<file path="src/rtl/mips_pkg.sv">
// Shared decode constants for the MIPS control block.
// Holds the opcode/funct encodings that the decoder recognises, the encodings
// of the derived datapath selects (reg_dst, ext_op, alu_op, npc_sel) and the
// bit positions of each instruction flag inside the registered control word.
package mips_pkg;

    // Opcodes, instruction bits [31:26]
    localparam logic [5:0] OP_RTYPE = 6'b000000;
    localparam logic [5:0] OP_ORI   = 6'b001101;
    localparam logic [5:0] OP_LW    = 6'b100011;
    localparam logic [5:0] OP_SW    = 6'b101011;
    localparam logic [5:0] OP_BEQ   = 6'b000100;
    localparam logic [5:0] OP_LUI   = 6'b001111;
    localparam logic [5:0] OP_JAL   = 6'b000011;
    localparam logic [5:0] OP_J     = 6'b000010;

    // R-type funct codes, instruction bits [5:0]
    localparam logic [5:0] FN_ADDU  = 6'b100001;
    localparam logic [5:0] FN_SUBU  = 6'b100011;
    localparam logic [5:0] FN_JR    = 6'b001000;
    localparam logic [5:0] FN_NOP   = 6'b000000;

    // Destination register select
    localparam logic [1:0] RD_RT    = 2'b00;
    localparam logic [1:0] RD_RA    = 2'b01;
    localparam logic [1:0] RD_RD    = 2'b10;

    // Immediate extension
    localparam logic [1:0] EXT_ZERO = 2'b00;
    localparam logic [1:0] EXT_SIGN = 2'b01;
    localparam logic [1:0] EXT_LUI  = 2'b10;

    // ALU operation
    localparam logic [2:0] ALU_ADD  = 3'b000;
    localparam logic [2:0] ALU_SUB  = 3'b001;
    localparam logic [2:0] ALU_OR   = 3'b010;
    localparam logic [2:0] ALU_PASSB = 3'b011;

    // Next-PC select
    localparam logic [1:0] NPC_PC4  = 2'b00;
    localparam logic [1:0] NPC_BEQ  = 2'b01;
    localparam logic [1:0] NPC_JUMP = 2'b10;
    localparam logic [1:0] NPC_JR   = 2'b11;

    // Registered control word layout; bits [2:0] are always zero
    localparam int CQ_W       = 16;
    localparam int CQ_ADDU    = 3;
    localparam int CQ_SUBU    = 4;
    localparam int CQ_CMCO    = 5;
    localparam int CQ_JR      = 6;
    localparam int CQ_ORI     = 7;
    localparam int CQ_LW      = 8;
    localparam int CQ_SW      = 9;
    localparam int CQ_BEQ     = 10;
    localparam int CQ_LUI     = 11;
    localparam int CQ_JAL     = 12;
    localparam int CQ_J       = 13;
    localparam int CQ_NOP     = 14;
    localparam int CQ_ILLEGAL = 15;

endpackage

</file>
<file path="src/rtl/mips_control_if.sv">
// Bus between the pipeline and the instruction decoder.
//   master (pipeline side): drives op, fuc, en, clear; receives decode results.
//   slave  (decoder side) : receives op, fuc, en, clear; drives the one-hot
//                           flags, illegal, the datapath selects and ctrl_q.
interface mips_control_if;
    import mips_pkg::*;

    logic [5:0]      op;
    logic [5:0]      fuc;
    logic            en;
    logic            clear;

    logic            addu, subu, cmco, jr, ori, lw, sw, beq, lui, jal, j, nop;
    logic            illegal;
    logic [1:0]      reg_dst;
    logic            reg_write;
    logic            mem_write;
    logic            mem_to_reg;
    logic            alu_src;
    logic [1:0]      ext_op;
    logic [2:0]      alu_op;
    logic [1:0]      npc_sel;
    logic [CQ_W-1:0] ctrl_q;

    modport master (
        output op, fuc, en, clear,
        input  addu, subu, cmco, jr, ori, lw, sw, beq, lui, jal, j, nop,
        input  illegal, reg_dst, reg_write, mem_write, mem_to_reg, alu_src,
        input  ext_op, alu_op, npc_sel, ctrl_q
    );

    modport slave (
        input  op, fuc, en, clear,
        output addu, subu, cmco, jr, ori, lw, sw, beq, lui, jal, j, nop,
        output illegal, reg_dst, reg_write, mem_write, mem_to_reg, alu_src,
        output ext_op, alu_op, npc_sel, ctrl_q
    );
endinterface

</file>
<file path="src/rtl/mips_control.sv">
// Main instruction decoder for the 5-stage MIPS pipeline.
// Decodes op/fuc into one-hot instruction flags plus derived datapath
// controls, all combinational. A registered copy of the flag word (ctrl_q)
// feeds the next stage; clear inserts a bubble and wins over en.
// Ports:
//   clk   - clock, rising edge
//   reset - asynchronous, active-high; clears ctrl_q
//   bus   - mips_control_if.slave (op, fuc, en, clear in; flags, selects,
//           ctrl_q out)
module mips_control
    import mips_pkg::*;
#(
    parameter logic [5:0] CMCO_FUNCT = 6'b111111
) (
    input  logic               clk,
    input  logic               reset,
    mips_control_if.slave      bus
);

    logic            w_rtype;
    logic            w_addu, w_subu, w_cmco, w_jr, w_nop;
    logic            w_ori, w_lw, w_sw, w_beq, w_lui, w_jal, w_j;
    logic            w_illegal;
    logic [CQ_W-1:0] w_word;
    logic [CQ_W-1:0] r_ctrl_q;

    // Flag decode. Each flag is an exact match, so at most one can be high;
    // illegal covers every encoding none of them claim.
    always_comb begin
        w_rtype   = (bus.op == OP_RTYPE);
        w_addu    = w_rtype && (bus.fuc == FN_ADDU);
        w_subu    = w_rtype && (bus.fuc == FN_SUBU);
        w_jr      = w_rtype && (bus.fuc == FN_JR);
        w_cmco    = w_rtype && (bus.fuc == CMCO_FUNCT);
        w_nop     = w_rtype && (bus.fuc == FN_NOP);
        w_ori     = (bus.op == OP_ORI);
        w_lw      = (bus.op == OP_LW);
        w_sw      = (bus.op == OP_SW);
        w_beq     = (bus.op == OP_BEQ);
        w_lui     = (bus.op == OP_LUI);
        w_jal     = (bus.op == OP_JAL);
        w_j       = (bus.op == OP_J);
        w_illegal = ~|{w_addu, w_subu, w_cmco, w_jr, w_nop, w_ori,
                       w_lw, w_sw, w_beq, w_lui, w_jal, w_j};

        w_word              = '0;
        w_word[CQ_ADDU]     = w_addu;
        w_word[CQ_SUBU]     = w_subu;
        w_word[CQ_CMCO]     = w_cmco;
        w_word[CQ_JR]       = w_jr;
        w_word[CQ_ORI]      = w_ori;
        w_word[CQ_LW]       = w_lw;
        w_word[CQ_SW]       = w_sw;
        w_word[CQ_BEQ]      = w_beq;
        w_word[CQ_LUI]      = w_lui;
        w_word[CQ_JAL]      = w_jal;
        w_word[CQ_J]        = w_j;
        w_word[CQ_NOP]      = w_nop;
        w_word[CQ_ILLEGAL]  = w_illegal;
    end

    // Derived datapath controls. Everything stays zero on an illegal
    // encoding so it behaves as a bubble; ext_op defaults to the lui shift
    // for every legal instruction that does not name another extension.
    always_comb begin
        bus.reg_dst    = RD_RT;
        bus.reg_write  = 1'b0;
        bus.mem_write  = 1'b0;
        bus.mem_to_reg = 1'b0;
        bus.alu_src    = 1'b0;
        bus.ext_op     = EXT_ZERO;
        bus.alu_op     = ALU_ADD;
        bus.npc_sel    = NPC_PC4;

        if (!w_illegal) begin
            if (w_addu || w_subu || w_cmco) bus.reg_dst = RD_RD;
            else if (w_jal)                 bus.reg_dst = RD_RA;

            bus.reg_write  = w_addu | w_subu | w_cmco | w_ori | w_lw | w_lui | w_jal;
            bus.mem_write  = w_sw;
            bus.mem_to_reg = w_lw;
            bus.alu_src    = w_ori | w_lw | w_sw | w_lui;

            if (w_lw || w_sw || w_beq) bus.ext_op = EXT_SIGN;
            else if (w_ori)            bus.ext_op = EXT_ZERO;
            else                       bus.ext_op = EXT_LUI;

            if (w_subu || w_beq)      bus.alu_op = ALU_SUB;
            else if (w_ori || w_cmco) bus.alu_op = ALU_OR;
            else if (w_lui)           bus.alu_op = ALU_PASSB;

            // beq only selects the target; taken/not-taken is resolved by
            // the comparator outside this block.
            if (w_beq)            bus.npc_sel = NPC_BEQ;
            else if (w_j || w_jal) bus.npc_sel = NPC_JUMP;
            else if (w_jr)        bus.npc_sel = NPC_JR;
        end
    end

    always_ff @(posedge clk or posedge reset) begin
        if (reset)          r_ctrl_q <= '0;
        else if (bus.clear) r_ctrl_q <= '0;
        else if (bus.en)    r_ctrl_q <= w_word;
    end

    assign bus.addu    = w_addu;
    assign bus.subu    = w_subu;
    assign bus.cmco    = w_cmco;
    assign bus.jr      = w_jr;
    assign bus.ori     = w_ori;
    assign bus.lw      = w_lw;
    assign bus.sw      = w_sw;
    assign bus.beq     = w_beq;
    assign bus.lui     = w_lui;
    assign bus.jal     = w_jal;
    assign bus.j       = w_j;
    assign bus.nop     = w_nop;
    assign bus.illegal = w_illegal;
    assign bus.ctrl_q  = r_ctrl_q;

endmodule

</file>
<file path="src/flat_wrapper.sv">
// flat-port wrapper written by rule: the top's interface ports become plain ports
module mips_control_flat import mips_pkg::*;
#(
    parameter logic [5:0] CMCO_FUNCT = 6'b111111
)
  (clk, reset, bus_op, bus_fuc, bus_en, bus_clear, bus_addu, bus_subu, bus_cmco, bus_jr, bus_ori, bus_lw, bus_sw, bus_beq, bus_lui, bus_jal, bus_j, bus_nop, bus_illegal, bus_reg_dst, bus_reg_write, bus_mem_write, bus_mem_to_reg, bus_alu_src, bus_ext_op, bus_alu_op, bus_npc_sel, bus_ctrl_q);
  mips_control_if bus_i ();
  input  logic clk;
  input  logic reset;
  input wire logic [$bits(bus_i.op)-1:0] bus_op;
  input wire logic [$bits(bus_i.fuc)-1:0] bus_fuc;
  input wire logic [$bits(bus_i.en)-1:0] bus_en;
  input wire logic [$bits(bus_i.clear)-1:0] bus_clear;
  output wire logic [$bits(bus_i.addu)-1:0] bus_addu;
  output wire logic [$bits(bus_i.subu)-1:0] bus_subu;
  output wire logic [$bits(bus_i.cmco)-1:0] bus_cmco;
  output wire logic [$bits(bus_i.jr)-1:0] bus_jr;
  output wire logic [$bits(bus_i.ori)-1:0] bus_ori;
  output wire logic [$bits(bus_i.lw)-1:0] bus_lw;
  output wire logic [$bits(bus_i.sw)-1:0] bus_sw;
  output wire logic [$bits(bus_i.beq)-1:0] bus_beq;
  output wire logic [$bits(bus_i.lui)-1:0] bus_lui;
  output wire logic [$bits(bus_i.jal)-1:0] bus_jal;
  output wire logic [$bits(bus_i.j)-1:0] bus_j;
  output wire logic [$bits(bus_i.nop)-1:0] bus_nop;
  output wire logic [$bits(bus_i.illegal)-1:0] bus_illegal;
  output wire logic [$bits(bus_i.reg_dst)-1:0] bus_reg_dst;
  output wire logic [$bits(bus_i.reg_write)-1:0] bus_reg_write;
  output wire logic [$bits(bus_i.mem_write)-1:0] bus_mem_write;
  output wire logic [$bits(bus_i.mem_to_reg)-1:0] bus_mem_to_reg;
  output wire logic [$bits(bus_i.alu_src)-1:0] bus_alu_src;
  output wire logic [$bits(bus_i.ext_op)-1:0] bus_ext_op;
  output wire logic [$bits(bus_i.alu_op)-1:0] bus_alu_op;
  output wire logic [$bits(bus_i.npc_sel)-1:0] bus_npc_sel;
  output wire logic [$bits(bus_i.ctrl_q)-1:0] bus_ctrl_q;
  assign bus_i.op = bus_op;
  assign bus_i.fuc = bus_fuc;
  assign bus_i.en = bus_en;
  assign bus_i.clear = bus_clear;
  assign bus_addu = bus_i.addu;
  assign bus_subu = bus_i.subu;
  assign bus_cmco = bus_i.cmco;
  assign bus_jr = bus_i.jr;
  assign bus_ori = bus_i.ori;
  assign bus_lw = bus_i.lw;
  assign bus_sw = bus_i.sw;
  assign bus_beq = bus_i.beq;
  assign bus_lui = bus_i.lui;
  assign bus_jal = bus_i.jal;
  assign bus_j = bus_i.j;
  assign bus_nop = bus_i.nop;
  assign bus_illegal = bus_i.illegal;
  assign bus_reg_dst = bus_i.reg_dst;
  assign bus_reg_write = bus_i.reg_write;
  assign bus_mem_write = bus_i.mem_write;
  assign bus_mem_to_reg = bus_i.mem_to_reg;
  assign bus_alu_src = bus_i.alu_src;
  assign bus_ext_op = bus_i.ext_op;
  assign bus_alu_op = bus_i.alu_op;
  assign bus_npc_sel = bus_i.npc_sel;
  assign bus_ctrl_q = bus_i.ctrl_q;
  mips_control #(.CMCO_FUNCT(CMCO_FUNCT)) u_core (.clk(clk), .reset(reset), .bus(bus_i));
endmodule
</file>
<file path="config.mk">
export PLATFORM = asap7
export DESIGN_NAME = mips_control_flat
export DESIGN_NICKNAME = d
export VERILOG_FILES = /design/src/rtl/mips_pkg.sv /design/src/rtl/mips_control_if.sv /design/src/rtl/mips_control.sv /design/src/flat_wrapper.sv
export SDC_FILE = /design/constraint.sdc
export NUM_CORES = 1
export LEC_CHECK = 0
export ABC_CLOCK_PERIOD_IN_PS = 250
export CAP_MARGIN = 5
export CORE_MARGIN = 1
export CORE_UTILIZATION = 55
export CORNER = TC
export DETAILED_ROUTE_END_ITERATION = 8
export DONT_BUFFER_PORTS = 1
export GPL_TIMING_DRIVEN = 0
export PLACE_DENSITY = 0.84
export SYNTH_ARGS = -nofsm -noshare
export SYNTH_HDL_FRONTEND = slang
export SYNTH_SLANG_ARGS = --single-unit
</file>
<file path="constraint.sdc">
# times in ps, capacitances in fF
create_clock -name clk -period 250 [get_ports clk]
set_clock_uncertainty 10 [all_clocks]
set_input_delay 12.5 -clock clk [delete_from_list [all_inputs] [get_ports clk]]
set_output_delay 12.5 -clock clk [all_outputs]
set_load 0.5 [all_outputs]
</file>
# Word-level counts from Yosys, hierarchy flattened
# Index checks and enable logic that the tools add are counted.
# totals
register_bits	16
input_bits	16
output_inout_bits	42
word_cells	58
# classes
eq_ne	11
mux	20
n_bitwise	9
reduce_logical	17
# op_table
op	count
two-way mux 16 bit	2
== test 6 bit, second input constant	5
two-way mux 2 bit	10
== test 6 x 4 -> 1 bit, second input constant	3
== test 6 x 2 -> 1 bit, second input constant	2
zero test 6 bit	2
OR reduction 12 bit	1
two-way mux 3 bit	3
bitwise OR 1 bit	9
logical OR 1 bit	7
== test 6 x 3 -> 1 bit, second input constant	1
logical AND 1 bit	5
two-way mux 1 bit	5
nonzero test 2 bit	1
zero test 1 bit	1

# Logic depth before layout (Yosys ltp)
# Gate-level depths: netlist (run 1).
# logic_depth
ltp_word	9
mapped_depth	5
ltp_nobuf	4

# Least setup slack after synthesis (run 1)
# Ideal clock, no wire load.
# synth_path
path_kind	input to register
startpoint	in bus_op[2]
endpoint	reg u_core.r_ctrl_q[3], in the netlist u_core.bus.ctrl_q[3]
setup_ps	19.6
arrival_ps	155.7
required_time_ps	220.4
path_slack_ps	64.7
path_stages	4
n_path_buf	0
cell_sequence	OR4x1 > OR5x1 > NAND2x1 > OA211x2
# synth_between
elab_chain_len	4
# synth_lines
element	line	rtl
from (decl)	flat_wrapper.sv:10	input wire logic [$bits(bus_i.op)-1:0] bus_op;
zero test 6 bit	mips_control.sv:30	w_rtype = (bus.op == OP_RTYPE);
logical AND 1 bit	mips_control.sv:31	w_addu = w_rtype && (bus.fuc == FN_ADDU);
two-way mux 16 bit	mips_control.sv:103	else if (bus.en) r_ctrl_q <= w_word;
two-way mux 16 bit	mips_control.sv:102	else if (bus.clear) r_ctrl_q <= '0;
to (signal assigned)	mips_control.sv:103	
to (decl)	mips_control.sv:25	logic [CQ_W-1:0] r_ctrl_q;
# Every way passes these cells. The select of a mux whose other input is x is not followed.
# A chain may end at the register's enable or synchronous reset.

# Worst setup path after layout (run 1)
# layout_path
startpoint	in bus_op[0]
endpoint	out bus_illegal
# layout_between
elab_chain_len	4
word_cells_on_any_way	15
classes_between	7 x eq/ne; 8 x reduce/logical
# layout_lines
element	line	rtl
zero test 6 bit	mips_control.sv:30	
logical AND 1 bit, on equally long branches	-	
OR reduction 12 bit *	mips_control.sv:43	w_illegal = ~|{w_addu, w_subu, w_cmco, w_jr, w_nop, w_ori,
zero test 1 bit *	mips_control.sv:43	
to (decl)	flat_wrapper.sv:26	output wire logic [$bits(bus_i.illegal)-1:0] bus_illegal;
# Every way passes the cells marked *; elsewhere a longest branch is shown, timed or not.

==> results.sh, run 1 <==
export IMPL_crit_required_ps=228
export IMPL_hold_path_class="in -> async"
export IMPL_p_sw_w=0.0000348
export IMPL_cts_tree="done"
export IMPL_finalSetupViolations=0
export IMPL_start_util=0.584
export IMPL_die_x_um=7.09
export IMPL_rows=18
export IMPL_slowest_delay_ps=41
export IMPL_use_m3=0.152
export IMPL_syn_avg_cell_area_um2=0.113
export IMPL_path_max_fanout=7
export IMPL_crit_type="in -> out"
export IMPL_drt_wl_total_um=316
export IMPL_largest_register_ffs=13
export IMPL_drc=0
export IMPL_clock_sinks=13
export IMPL_rsz0062_at_grt="no"
export IMPL_first_iter_violations=37
export IMPL_p_clk_frac=0.336
export IMPL_combPwrFrac=0.244
export IMPL_synth_seq_cells=13
export IMPL_ff2ff_setup_slack_ps=108
export IMPL_power_internal_w=0.0000706
export IMPL_grt_max_degree=14
export IMPL_grt_pass1_vias=1143
export IMPL_insertion_delay_ps=41
export IMPL_cp_data_arrival_time_ps=156
export IMPL_dieArea_um2=50.3
export IMPL_cp_start_kind="primary input"
export IMPL_hold_viol_final=1
export IMPL_tightest_slew_ps=54.1
export IMPL_synth_top_cells_by_area="DFFASRHQNx1 (35%), OA211x2 (11%), NAND2x1 (8.6%)"
export IMPL_violations="negative hold slack"
export IMPL_fmax_mhz=5600
export IMPL_fillers=148
export IMPL_grt_first_pass_wirelength_um=505
export IMPL_pwr_share_seq=0.420
export IMPL_cp_num_buf_inv=0
export IMPL_use_m2=0.150
export IMPL_min_period_ps=178
export IMPL_crit_family="simple AND/OR/NAND/NOR gates"
export IMPL_outcome="complete, but fails checks"
export IMPL_grtUsagem4=0.0476
export IMPL_layout_drive_gt1_share=0.340
export IMPL_finalMaxSlewViolations=0
export IMPL_rr_worst_depth=3
export IMPL_dpl_cell_area_um2=16.0
export IMPL_cts_root_buf="BUFx2"
export IMPL_design_area_um2=17.0
export IMPL_p_per_area_nw_per_um2=6190
export IMPL_yosysSeqAreaShare=0.346
export IMPL_die_y_um=7.09
export IMPL_cellLeakagePower_nw=12.2
export IMPL_whs_ps=-0.0278
export IMPL_via_per_inst=6.10
export IMPL_clockBufferDepth=2
export IMPL_ir_worst_vdd_uv=3330
export IMPL_period_share=0.714
export IMPL_grt_overflow=0
export IMPL_fin_ws_ps=71.5
export IMPL_cts_buffers=3
export IMPL_io_buffer_count=0
export IMPL_syn_to_final_growth_pct=19.6
export IMPL_relSlewSlack=0.831
export IMPL_htree_levels=1
export IMPL_postCtsSetupRepairBufs=0
export IMPL_crit_chain="OR4x2 -> OR3x1 -> OA211x2 -> AND2x2"
export IMPL_first_pass_iters=2
export IMPL_syn_inst=126
export IMPL_endpoint_kind="output port"
export IMPL_path_clk_slew_ps=23
export IMPL_place_gp_congestion=0.529
export IMPL_yosysWarnings=1
export IMPL_wl_per_cell_um=1.65
export IMPL_ios=58
export IMPL_r2r_end="u_core.bus.ctrl_q[6]"
export IMPL_synthDistinctLibCells=24
export IMPL_syn_cell_area_um2=14.2
export IMPL_maxCapViolCount=0
export IMPL_post_place_ws_ps=54.9
export IMPL_busiest_layer="M3"
export IMPL_postCtsResizedCells=0
export IMPL_antenna_left=0
export IMPL_diodes=0
export IMPL_r2r_start="u_core.bus.ctrl_q[6]"
export IMPL_crit_slowest_cell="OA211x2"
export IMPL_num_vias=1171
export IMPL_switching_share=0.330
export IMPL_yosys_area_top_type="DFFASRHQNx1"
export IMPL_core_um2=24.4
export IMPL_synth_top_area_share=0.346
export IMPL_tns_ps=0
export IMPL_fin_nets=173
export IMPL_dpl_hpwl_um=262
export IMPL_grt_use_total=0.0775
## area by class of cell
class,instances,area (um2),share of cell area
Inverter,28,1.25,0.0736
Sequential cell,13,4.93,0.289
Clock buffer,4,0.292,0.0171
Tie cell,17,0.744,0.0436
Tap cell,36,1.05,0.0616
Multi-Input combinational cell,72,7.10,0.417
Buffer,11,0.875,0.0513
Timing Repair Buffer,11,0.802,0.0470
## cells by family after synthesis
logic type	after synthesis	synth area share
AND/OR/NAND/NOR	50	0.328
AO/OA/AOI/OAI	22	0.171
other	2	0.00614
buffers and inverters	39	0.149
flip-flops	13	0.346
## synth_stat cells (all sizes together)
master,n
AO21,6
NAND2,14
AO32,1
OR2,1
OR5,3
OR4,4
AND2,8
BUF,11
AND4,3
NOR3,1
OA211,13
OR3,3
TIEHI,1
AOI211,1
AND3,3
INV,28
NOR2,10
TIELO,1
OA21,1
DFFASRHQN,13
## metrics by stage
stage / utilization / total power, W / instances / hold slack, ps
floorplan: - / 0.0000657 / 141 / -0.575
global placement: 0.654 / 0.0000677 / 177 / -0.171
detailed placement: 0.654 / 0.0000681 / 177 / 0.0431
CTS: 0.695 / 0.000105 / 191 / 0.230
global route: 0.698 / 0.000109 / 192 / 0.240
finish: 0.698 / 0.000105 / 192 / -0.0278
## worst max path at each step
stage | slack, ps | start | depth (start not counted) | endpoint
after floorplan | 65 | bus_op[2] | 4 | u_core.bus.ctrl_q[3]
after global placement | 56 | bus_op[2] | 4 | u_core.bus.ctrl_q[3]
after detailed placement | 55 | bus_op[2] | 4 | u_core.bus.ctrl_q[3]
after CTS | 72 | bus_op[1] | 4 | bus_illegal
after global routing | 68 | bus_op[0] | 5 | bus_illegal
final | 72 | bus_op[0] | 4 | bus_illegal
## worst register-to-register path: stages (launching register included)
cell         delay (ps)
DFFASRHQNx1          64
OA21x2               29
NOR2x1                9
BUFx2                17
## cell usage in the layout, fill, tap and decap left out, drive strengths merged, types with 4 or more instances in the layout
cell	count
BUF	26
NOR2	10
AND2	8
OA211	13
DFFASRHQN	13
INV	28
TIEHI	13
TIELO	4
NAND2	14
OR4	4
AO21	6
## power by group through the flow
stage          clock network (W)  logic [W]  registers (W)
5_1_grt                0.0000371  0.0000275      0.0000444
3_3_place_gp                   0  0.0000223      0.0000454
6_report               0.0000354  0.0000257      0.0000443
2_1_floorplan                  0  0.0000205      0.0000452
3_5_place_dp                   0  0.0000227      0.0000454
4_1_cts                0.0000351  0.0000255      0.0000443
## repair_timing
action,CTS,global route
hold buffers,10,1
endpoints found under the setup margin,0,0
hold endpoints to repair,21,1
## metal layers
layer	vias up	routed length [um]
M7	-	0
M3	104	146
M5	0	23
M4	31	52
M1	447	-
M6	0	0
M2	589	94
Power figures use the tool's default switching activity.
==> inputs of run 2 (changes only) <==
ABC_CLOCK_PERIOD_IN_PS = 170   (was 250)
clock period = 170 ps   (was 250 ps; I/O delays follow)
==> results.sh, run 2 (synthesis results as in run 1) <==
export IMPL_ff2ff_setup_slack_ps=20
export IMPL_wl_m3_um=156
export IMPL_tns_ps=0
export IMPL_insertion_delay_ps=41
export IMPL_hold_path_end="u_core.bus.ctrl_q[3]"
export IMPL_rsz0062_at_grt="yes"
export IMPL_path_clk_slew_ps=23
export IMPL_utilization=0.716
export IMPL_core_um2=24.4
export IMPL_wl_per_cell_um=1.67
export IMPL_cp_data_arrival_time_ps=150
export IMPL_layout_drive_gt1_share=0.364
export IMPL_fillers=134
export IMPL_grt_overflow=0
export IMPL_crit_required_ps=152
export IMPL_num_vias=1210
export IMPL_place_gp_congestion=0.530
export IMPL_cts_buffers=3
export IMPL_grt_pass1_vias=1174
export IMPL_rr_worst_depth=3
export IMPL_hold_viol_final=0
export IMPL_drt_m2_wl_um=96
export IMPL_clockBufferDepth=2
export IMPL_clock_sinks=13
export IMPL_syn_to_final_growth_pct=22.7
export IMPL_relSlewSlack=0.826
export IMPL_hold_path_class="in -> reg"
export IMPL_outcome="complete, no violations"
export IMPL_power_w=0.000157
export IMPL_placed_cells=177
export IMPL_tightest_slew_ps=55.7
export IMPL_wl_m4_um=54
export IMPL_first_iter_violations=14
export IMPL_dpl_hpwl_um=267
export IMPL_postCtsResizedCells=0
export IMPL_die_x_um=7.09
export IMPL_final_common_cell="BUFx2"
export IMPL_dieArea_um2=50.3
export IMPL_r2r_end="u_core.bus.ctrl_q[15]"
export IMPL_grt_use_total=0.0805
export IMPL_finalMaxSlewViolations=0
export IMPL_first_pass_iters=2
export IMPL_cts_root_buf="BUFx2"
export IMPL_maxCapViolCount=0
export IMPL_min_period_ps=169
export IMPL_p_per_area_nw_per_um2=8970
export IMPL_finalSetupViolations=0
export IMPL_via_per_inst=6.11
export IMPL_endpoint_kind="output port"
export IMPL_ios=58
export IMPL_cellLeakagePower_nw=12.8
export IMPL_grt_first_pass_wirelength_um=520
export IMPL_layout_common_cells="BUFx2 (31), INVx1 (26), NAND2x1 (14)"
export IMPL_htree_levels=1
export IMPL_grt_max_degree=14
export IMPL_diodes=0
export IMPL_cts_tree="done"
export IMPL_die_y_um=7.09
export IMPL_fin_nets=179
export IMPL_ir_worst_vdd_uv=4480
export IMPL_r2r_start="u_core.bus.ctrl_q[15]"
export IMPL_antenna_left=0
export IMPL_postCtsSetupRepairBufs=0
export IMPL_cp_start_kind="primary input"
export IMPL_period_share=0.994
export IMPL_crit_type="in -> out"
export IMPL_drt_wl_total_um=330
export IMPL_whs_path_depth=3
export IMPL_rows=18
export IMPL_fin_cells=198
export IMPL_largest_register_ffs=13
export IMPL_drc=0
export IMPL_io_buffer_count=0
export IMPL_min_from="bus_fuc[1]"
export IMPL_path_max_fanout=7
export IMPL_fmax_mhz=5920
export IMPL_start_util=0.584
-- run 2: changes by cell type in the layout (fill, tap and decap cells not counted) --
cell / previous run / this run
BUFx2: 25 / 31
-- run 2: layer usage --
| layer | GRT usage | up-vias | share of wire |
|---|---|---|---|
| M2 | 0.156 | 596 | 0.29 |
| M6 | 0 | 0 | 0 |
| M4 | 0.0451 | 30 | 0.16 |
| M7 | 0 | - | 0 |
| M5 | 0.0299 | 0 | 0.067 |
| M1 | - | 459 | - |
| M3 | 0.164 | 125 | 0.47 |
-- run 2: area by class of cell --
| cell class | count | area (um2) | share of cell area |
|---|---|---|---|
| clock buffer | 4 | 0.292 | 0.0167 |
| inverter | 28 | 1.25 | 0.0717 |
| timing repair buffer | 17 | 1.24 | 0.0709 |
| multi-input combinational | 72 | 7.10 | 0.406 |
| sequential | 13 | 4.93 | 0.282 |
| tap | 36 | 1.05 | 0.0601 |
| buffer | 11 | 0.875 | 0.0500 |
| tie | 17 | 0.744 | 0.0425 |
-- run 2: worst max-delay path, stage by stage --
cell     delay, ps
OR4x2           42
OR3x1           36
OA211x2         41
AND2x2          22
-- run 2: what timing repair did --
action | CTS | global route
hold buffers | 16 | 1
hold endpoints to repair | 25 | 1
endpoints found under the setup margin | 0 | 1
-- run 2: where the power goes --
part           internal [W]  total (W)  switching [W]
registers         0.0000625  0.0000651     0.00000263
clock network     0.0000239  0.0000517      0.0000278
logic             0.0000188  0.0000399      0.0000210
-- run 2: worst max path at each step --
stage	slack, ps	start	end
2_1_floorplan	-8	bus_op[5]	u_core.bus.ctrl_q[3]
5_1_grt	-2	bus_op[1]	bus_illegal
3_5_place_dp	-18	bus_op[5]	u_core.bus.ctrl_q[3]
6_report	1	bus_op[1]	bus_illegal
4_1_cts	0.8	bus_op[1]	bus_illegal
3_3_place_gp	-17	bus_op[5]	u_core.bus.ctrl_q[3]
-- run 2: per-stage QoR --
| step | area [um2] | setup WS (ps) | hold slack (ps) |
|---|---|---|---|
| floorplan | 14.9 | -8.08 | -4.58 |
| global placement | 16.0 | -17.0 | -4.22 |
| detailed placement | 16.0 | -17.6 | -4.06 |
| CTS | 17.4 | 0.785 | 1.11 |
| global route | 17.5 | -1.54 | 0.761 |
| finish | 17.5 | 1.02 | 2.36 |
